==> src/rtl/free_list_if.sv <==
// Allocation/free handshake bundle between free_list_ctrl and its arbiter/egress clients.
// err_double_free_o exists only when FL_DOUBLE_FREE_CHECK_EN is defined.
interface free_list_if #(
  parameter int ADDR_W = 8
);
  logic              alloc_req_i;
  logic              alloc_gnt_o;
  logic [ADDR_W-1:0] alloc_block_idx_o;
  logic              free_req_i;
  logic [ADDR_W-1:0] free_block_idx_i;
  logic              init_done_o;
  logic [ADDR_W:0]   free_count_o;
  logic              empty_o;
`ifdef FL_DOUBLE_FREE_CHECK_EN
  logic              err_double_free_o;

  modport master (
    output alloc_req_i, free_req_i, free_block_idx_i,
    input  alloc_gnt_o, alloc_block_idx_o, init_done_o, free_count_o, empty_o,
           err_double_free_o
  );

  modport slave (
    input  alloc_req_i, free_req_i, free_block_idx_i,
    output alloc_gnt_o, alloc_block_idx_o, init_done_o, free_count_o, empty_o,
           err_double_free_o
  );
`else
  modport master (
    output alloc_req_i, free_req_i, free_block_idx_i,
    input  alloc_gnt_o, alloc_block_idx_o, init_done_o, free_count_o, empty_o
  );

  modport slave (
    input  alloc_req_i, free_req_i, free_block_idx_i,
    output alloc_gnt_o, alloc_block_idx_o, init_done_o, free_count_o, empty_o
  );
`endif
endinterface

==> src/rtl/free_list_ctrl.sv <==
// FIFO free list of packet-buffer block indices, self-initialised after reset.
// Optional double-free detection is enabled by defining FL_DOUBLE_FREE_CHECK_EN.
module free_list_ctrl #(
  parameter int NUM_BLOCKS = 256,
  parameter int ADDR_W     = $clog2(NUM_BLOCKS)
) (
  input logic        clk,
  input logic        rst_n,
  free_list_if.slave fl
);

  typedef enum logic {INIT, READY} state_e;

  localparam logic [ADDR_W:0]   FULL_COUNT = (ADDR_W+1)'(NUM_BLOCKS);
  localparam logic [ADDR_W:0]   ONE_C      = (ADDR_W+1)'(1);
  localparam logic [ADDR_W-1:0] ONE_A      = ADDR_W'(1);
  localparam logic [ADDR_W-1:0] LAST_IDX   = ADDR_W'(NUM_BLOCKS - 1);

  state_e            state_q;
  logic [ADDR_W-1:0] mem_q [NUM_BLOCKS];
  logic [ADDR_W-1:0] init_cnt_q;
  logic [ADDR_W-1:0] rd_ptr_q;
  logic [ADDR_W-1:0] wr_ptr_q;
  logic [ADDR_W:0]   count_q;
  logic [ADDR_W:0]   count_d;
  logic              empty_q;
  logic              init_done_q;

  logic              ready;
  logic              gnt;
  logic              push;
  logic              overflow;
  logic              dbl_free;
  logic [ADDR_W-1:0] head_idx;

  assign ready    = (state_q == READY);
  assign head_idx = mem_q[rd_ptr_q];
  assign gnt      = ready & fl.alloc_req_i & (count_q != '0);
  // A full list can still accept a free if a grant frees a slot in the same cycle.
  assign overflow = (count_q == FULL_COUNT) & ~gnt;
  assign push     = ready & fl.free_req_i & ~overflow & ~dbl_free;

  assign fl.alloc_gnt_o       = gnt;
  assign fl.alloc_block_idx_o = init_done_q ? head_idx : '0;
  assign fl.init_done_o       = init_done_q;
  assign fl.free_count_o      = count_q;
  assign fl.empty_o           = empty_q;

  always_comb begin
    count_d = count_q;
    if (gnt && !push) begin
      count_d = count_q - ONE_C;
    end else if (push && !gnt) begin
      count_d = count_q + ONE_C;
    end
  end

  always_ff @(posedge clk or negedge rst_n) begin
    if (!rst_n) begin
      state_q     <= INIT;
      init_cnt_q  <= '0;
      rd_ptr_q    <= '0;
      wr_ptr_q    <= '0;
      count_q     <= '0;
      empty_q     <= 1'b1;
      init_done_q <= 1'b0;
    end else begin
      case (state_q)
        INIT: begin
          init_cnt_q <= init_cnt_q + ONE_A;
          if (init_cnt_q == LAST_IDX) begin
            state_q     <= READY;
            rd_ptr_q    <= '0;
            wr_ptr_q    <= '0;
            count_q     <= FULL_COUNT;
            empty_q     <= 1'b0;
            init_done_q <= 1'b1;
          end
        end
        READY: begin
          if (gnt) rd_ptr_q <= rd_ptr_q + ONE_A;
          if (push) wr_ptr_q <= wr_ptr_q + ONE_A;
          count_q <= count_d;
          empty_q <= (count_d == '0);
        end
        default: state_q <= INIT;
      endcase
    end
  end

  // Index storage is plain memory; INIT rewrites every entry so no reset is needed.
  always_ff @(posedge clk) begin
    if (state_q == INIT) begin
      mem_q[init_cnt_q] <= init_cnt_q;
    end else if (push) begin
      mem_q[wr_ptr_q] <= fl.free_block_idx_i;
    end
  end

`ifdef FL_DOUBLE_FREE_CHECK_EN
  logic [NUM_BLOCKS-1:0] alloc_q;
  logic [NUM_BLOCKS-1:0] alloc_d;
  logic                  err_q;

  assign dbl_free             = ready & fl.free_req_i & ~alloc_q[fl.free_block_idx_i];
  assign fl.err_double_free_o = err_q;

  // Free clears before grant sets, so a same-index collision ends up allocated.
  always_comb begin
    alloc_d = alloc_q;
    if (push) alloc_d[fl.free_block_idx_i] = 1'b0;
    if (gnt) alloc_d[head_idx] = 1'b1;
  end

  always_ff @(posedge clk or negedge rst_n) begin
    if (!rst_n) begin
      alloc_q <= '0;
      err_q   <= 1'b0;
    end else if (state_q == INIT) begin
      alloc_q <= '0;
      err_q   <= 1'b0;
    end else begin
      alloc_q <= alloc_d;
      err_q   <= dbl_free;
    end
  end
`else
  assign dbl_free = 1'b0;
`endif

  overflow_free_a: assert property (@(posedge clk) disable iff (!rst_n)
    !(ready && fl.free_req_i && overflow && !dbl_free));

endmodule

==> src/flat_wrapper.sv <==
// flat-port wrapper written by rule: the top's interface ports become plain ports
module free_list_ctrl_flat 
#(
  parameter int NUM_BLOCKS = 256,
  parameter int ADDR_W     = $clog2(NUM_BLOCKS)
)
  (clk, rst_n, fl_alloc_req_i, fl_free_req_i, fl_free_block_idx_i, fl_alloc_gnt_o, fl_alloc_block_idx_o, fl_init_done_o, fl_free_count_o, fl_empty_o);
  free_list_if #(.ADDR_W(ADDR_W)) fl_i ();
  input logic clk;
  input logic rst_n;
  input wire logic [$bits(fl_i.alloc_req_i)-1:0] fl_alloc_req_i;
  input wire logic [$bits(fl_i.free_req_i)-1:0] fl_free_req_i;
  input wire logic [$bits(fl_i.free_block_idx_i)-1:0] fl_free_block_idx_i;
  output wire logic [$bits(fl_i.alloc_gnt_o)-1:0] fl_alloc_gnt_o;
  output wire logic [$bits(fl_i.alloc_block_idx_o)-1:0] fl_alloc_block_idx_o;
  output wire logic [$bits(fl_i.init_done_o)-1:0] fl_init_done_o;
  output wire logic [$bits(fl_i.free_count_o)-1:0] fl_free_count_o;
  output wire logic [$bits(fl_i.empty_o)-1:0] fl_empty_o;
  assign fl_i.alloc_req_i = fl_alloc_req_i;
  assign fl_i.free_req_i = fl_free_req_i;
  assign fl_i.free_block_idx_i = fl_free_block_idx_i;
  assign fl_alloc_gnt_o = fl_i.alloc_gnt_o;
  assign fl_alloc_block_idx_o = fl_i.alloc_block_idx_o;
  assign fl_init_done_o = fl_i.init_done_o;
  assign fl_free_count_o = fl_i.free_count_o;
  assign fl_empty_o = fl_i.empty_o;
  free_list_ctrl #(.NUM_BLOCKS(NUM_BLOCKS), .ADDR_W(ADDR_W)) u_core (.clk(clk), .rst_n(rst_n), .fl(fl_i));
endmodule
==> config.mk <==
export PLATFORM = asap7
export DESIGN_NAME = free_list_ctrl_flat
export DESIGN_NICKNAME = d
export VERILOG_FILES = /design/src/rtl/free_list_if.sv /design/src/rtl/free_list_ctrl.sv /design/src/flat_wrapper.sv
export SDC_FILE = /design/constraint.sdc
export NUM_CORES = 2
export LEC_CHECK = 0
export BUFFER_PORTS_ARGS = -buffer_cell BUFx2_ASAP7_75t_R
export CAP_MARGIN = 20
export CORE_MARGIN = 1
export CORE_UTILIZATION = 39
export CORNER = BC
export CTS_BUF_LIST = BUFx2_ASAP7_75t_R BUFx4_ASAP7_75t_R BUFx8_ASAP7_75t_R
export DETAILED_ROUTE_END_ITERATION = 10
export GPL_ROUTABILITY_DRIVEN = 0
export GPL_TIMING_DRIVEN = 0
export PLACE_DENSITY = 0.67
export SLEW_MARGIN = 20
export SYNTH_ARGS = -nofsm -noshare
export SYNTH_HDL_FRONTEND = slang
export SYNTH_SLANG_ARGS = --single-unit
export TNS_END_PERCENT = 30
==> constraint.sdc <==
# times in ps, capacitances in fF
create_clock -name clk -period 930 [get_ports clk]
set_input_delay 139.5 -clock clk [delete_from_list [all_inputs] [get_ports clk]]
set_output_delay 139.5 -clock clk [all_outputs]
set_load 1 [all_outputs]
; After elaboration in Yosys (flattened, before gate mapping)
; Memory sizes are Yosys's and may differ from the RTL's.
; Cells that the tools add are included.
[op_classes]
n_addsub = 5
multipliers = 0
div_mod_pow = 0
order_cmp = 0
n_eq_ne = 5
shift = 0
muxes = 21
n_bitwise = 8
reduce_logical = 10
[ops]
columns = operator, n
row1 = $mux W8, 6
row2 = $pmux W8 S2, 2
row3 = $mux W9, 3
row4 = $add A8 B1 Y8 const B, 3
row5 = $pmux W9 S2, 1
row6 = $add A9 B1 Y9 const B, 1
row7 = $eq A9 B9 Y1 const B, 1
row8 = $logic_not A9 Y1, 1
row9 = $reduce_bool A9 Y1, 1
row10 = $sub A9 B1 Y9 const B, 1
row11 = $eq A8 B8 Y1 const B, 1
row12 = $mux W1, 8
row13 = $reduce_or A8 Y1, 1
row14 = $reduce_and A2 Y1, 3
row15 = $and A1 B1 Y1, 5
row16 = $ne A2 B2 Y1 const B, 2
row17 = $not A1 Y1, 3
row18 = $logic_and A1 B1 Y1, 2
row19 = $logic_not A1 Y1, 2
row20 = $ne A2 B1 Y1 const B, 1
row21 = $pmux W1 S2, 1
[word_totals]
ff_bits = 36
latch_bits = 0
mem_bits_rw = 2048
romBits = 0
inputBits = 12
out_inout_bits = 20
wordCells = 57
memories = 1
[mem_list]
columns = memory, words, width, read_ports, rd_ports_with_merged_regs, write_ports, line
row1 = u_core.mem_q, 256, 8, 1, 0, 1, free_list_ctrl.sv:20  ; logic [ADDR_W-1:0] mem_q [NUM_BLOCKS];

; Longest topological paths before layout
[logic_depth]
ltp_word = 11
mapped_depth = 13
mapped_depth_nobuf = 8

; Worst setup path after synthesis
; No wires, ideal clock.
[synth_path]
path_kind = register to output
startpoint = register u_core.rd_ptr_q[0]
endpoint = output port fl_alloc_block_idx_o[1]
t_arrival_ps = 285.6
required_time_ps = 790.5
setup_slack_ps = 504.9
path_stages_with_launch = 11
path_cell_list = DFFASRHQNx1 > BUFx3 > BUFx2 > BUFx3 > BUFx3 > BUFx2 > OA211x2 > OR5x1 > AO32x1 > OA211x2 > OA33x2
[synth_between]
elab_chain_cells = 2
[synth_rtl]
columns = element, line
row1 = from (decl), free_list_ctrl.sv:22  ; logic [ADDR_W-1:0] rd_ptr_q;
row2 = from (signal assigned), free_list_ctrl.sv:81  ; if (gnt) rd_ptr_q <= rd_ptr_q + ONE_A;
row3 = $mem_v2 Z256 W8, -
row4 = $mux W8, free_list_ctrl.sv:44  ; assign fl.alloc_block_idx_o = init_done_q ? head_idx : '0;
row5 = to (decl), flat_wrapper.sv:15  ; output wire logic [$bits(fl_i.alloc_block_idx_o)-1:0] fl_alloc_block_idx_o;
; Every way passes these cells.

; Final worst setup path
; Ends and elaborated chain as after synthesis.

==> impl_metrics.tcl <==
set metrics [dict create \
    synthTopCellsByCount "NAND2x1 (3,141), OA21x2 (2,095), DFFHQNx1 (2,048), INVx1 (983), OA211x2 (964)" \
    timing.rr.start "u_core.fl.free_count_o[3]" \
    r2r-end "u_core.mem_q[153][5]" \
    drt_iter0_drc 3587 \
    cellInternalPower_uw 4930 \
    stdcell_count 12800 \
    coreArea_mm2 0.00380 \
    slew_headroom 0.434 \
    yosysTopAreaCell "DFFHQNx1" \
    wl_per_cell_um 5.47 \
    fin_skew_ps 11.1 \
    crit_arrival_ps 605 \
    diodes 0 \
    synth_top_area_share 0.400 \
    io-pin-count 32 \
    clock-sinks 2084 \
    setup_tns_ps 0 \
    die_h_um 63.8 \
    fmax_mhz 1340 \
    synth.most_common_cell "NAND2x1" \
    finalCriticalPeriod_ps 745 \
    drc 0 \
    switchingPower_uw 1330 \
    cts_max_level 4 \
    detailed_place.area_mm2 0.00152 \
    root_buffer "BUFx8" \
    seq_area_frac_synth 0.410 \
    final_area_mm2 0.00158 \
    nNetsFinal 11900 \
    avgSynthCellArea_um2 0.128 \
    worst_hold_startpoint "u_core.fl.init_done_o" \
    finalSetupViolCount 0 \
    cp_max_fo 10 \
    status "finished clean" \
    grt_pass1_vias 93400 \
    syn_area_mm2 0.00149 \
    crit_path_start_kind "flop" \
    seq_power_share 0.534 \
    holdPathEnd "u_core.fl.init_done_o" \
    whs_path_depth 1 \
    timing.hold.ws_ps 42.1 \
    ctsHoldBuffers 0 \
    grt_remaining_overflow 0 \
    hp-class "reg -> reg" \
    dp_cells 12400 \
    antenna_left 0 \
    start_util 0.392 \
    worstPathRequired_ps 791 \
    fillCellCount 18500 \
    synthFlopType "DFFHQNx1" \
    rows 228 \
    synthToLayoutAreaGrowth_pct 5.70 \
    comb_power_share 0.001 \
    synth-seq-cells 2084 \
    cts_tree "built" \
    grt_pass1_wl_mm 86.2 \
    crit_type "reg -> out" \
    ys_warn_count 1 \
    die_x_um 63.8 \
    final_layout_size_suffix_gt1_frac 0.425 \
    io_buffers 31 \
    cts_buffers 235 \
    vias 126000 \
    r2r_cells 12 \
    tightest_slew_ps 181 \
    grt_usage 0.195 \
    critPathCaptureType "output port" \
    cts_setup_buffers 0 \
    die_area_mm2 0.00408 \
    fin_crit_sh 0.801 \
    clk_latency_ps 110 \
    cts_resized 0 \
    via_per_inst 9.83 \
    drv_slew 0 \
    leakage_uw 1.28 \
    sw_frac_of_total 0.213 \
    syn_inst 11600 \
    grt_max_degree 37 \
    clock_path_buffers 4 \
    cap_violations 0 \
    dp.final_hpwl_mm 47.2 \
    hold_viol 0 \
    firstDrtPassIters 6 \
    yosysUniqueCellTypes 42 \
    reg2reg_slack_ps 519 \
    rsz0062_at_grt "no" \
    clkTransAtPathRegs_ps 13 \
    wirelength_mm 70.0 \
    synthArstFlopShare 0.0173 \
    clkPwrFrac 0.465 \
    power.density_mw_per_mm2 3980 \
    synth_area_leaders "DFFHQNx1 (40%), NAND2x1 (18%), OA21x2 (14%), OA211x2 (7.5%), BUFx2 (3.3%)" \
    ir_drop_uv 2070 \
]
==> cell type report <==
cell class	instances	area (um2)	share of cell area
clock buffers	388	59.0	0.0374
clock inverters	29	2.26	0.00143
tie cells	36	1.57	0.000999
inverters	984	43.1	0.0273
multi-input cells	7374	717	0.455
plain buffers	1190	121	0.0765
flip-flops and latches	2084	611	0.387
repair buffers	31	2.26	0.00143
well taps	686	20.0	0.0127
==> per-stage QoR <==
step                 util  total power [uW]  setup slack, ps
finish              0.415              6270              185
global route        0.415              6310              199
CTS                 0.415              6200              209
detailed placement  0.398              3470              337
global placement    0.398              3470              336
floorplan               -              3460              505
==> worst max-delay path by stage <==
stage	cells after the start	slack, ps	endpoint	startpoint
floorplan	10	505	fl_alloc_block_idx_o[1]	u_core.rd_ptr_q[0]
global placement	11	336	fl_alloc_block_idx_o[1]	u_core.rd_ptr_q[0]
detailed placement	11	337	fl_alloc_block_idx_o[1]	u_core.rd_ptr_q[0]
CTS	11	209	fl_alloc_block_idx_o[1]	u_core.rd_ptr_q[0]
global route	11	199	fl_alloc_block_idx_o[1]	u_core.rd_ptr_q[0]
finish	11	185	fl_alloc_block_idx_o[1]	u_core.rd_ptr_q[0]
==> cell usage in the layout (no fill, tap or decap), types with 12 or more instances in the layout <==
master       netlist  layout
BUFx4f           117     117
BUFx3             92      92
INVx2              1      18
OR4x1             53      53
OR2x2            284     284
OR5x1             74      74
AND3x1            91      91
NAND2x1         3141    3141
TIEHIx1            1      36
XNOR2x2           14      14
BUFx6f           273     273
BUFx2            668     785
BUFx8              0     300
AO21x1           109     109
OA211x2          964     964
INVx1            983     983
DFFHQNx1        2048    2048
DFFASRHQNx1       36      36
NOR2x1            13      13
OAI21x1           26      26
BUFx12f           40      40
AND4x1            14      14
AO32x1            12      12
OA21x2          2095    2095
OR3x1            289     289
NAND2x2           17      17
AO221x1           12      12
AO33x2            53      53
OA33x2            19      19
AND2x2            55      55
==> metal layers <==
layer  share of wire  track usage  vias up  routed length (um)
M1                 -            -    38800                   -
M6            0.0080      0.00434       24                 560
M5             0.073       0.0841      421                5120
M3              0.41        0.344    15100               28900
M4              0.23        0.164     3054               16100
M7           0.00064     0.000523        -                  45
M2              0.28        0.375    68500               19300
==> registers in the layout (all words and copies together), names as in the netlist <==
register and cells:
u_core.mem_q 2048, u_core.ready 1, u_core.wr_ptr_q 8, u_core.fl.free_count_o 9, u_core.fl.init_done_o 1, u_core.init_cnt_q 8, u_core.rd_ptr_q 8, u_core.fl.empty_o 1
==> critical path: stages, from the launching register on <==
cell and delay, ps:
DFFASRHQNx1 46, BUFx3 24, BUFx2 36, BUFx2 43, BUFx2 57, BUFx2 54
OA211x2 38, OR5x1 35, AO21x1 24, AND5x1 32, OA33x2 36, BUFx2 19
==> power by group through the flow <==
stage	combinational, uW	clock (uW)	sequential (uW)
after floorplan	2.37	0	3460
after global placement	4.82	0	3460
after detailed placement	4.84	0	3460
after CTS	4.84	2850	3350
after global routing	5.17	2960	3340
final	4.90	2920	3350
==> cells by family after synthesis <==
| kind of cell | synth area share |
|---|---|
| compound gates | 0.239 |
| simple gates | 0.241 |
| other cells | 0.0000293 |
| buf+inv | 0.110 |
| flops | 0.410 |
| xor+xnor | 0.00151 |
(Power assumes the default switching activity.)
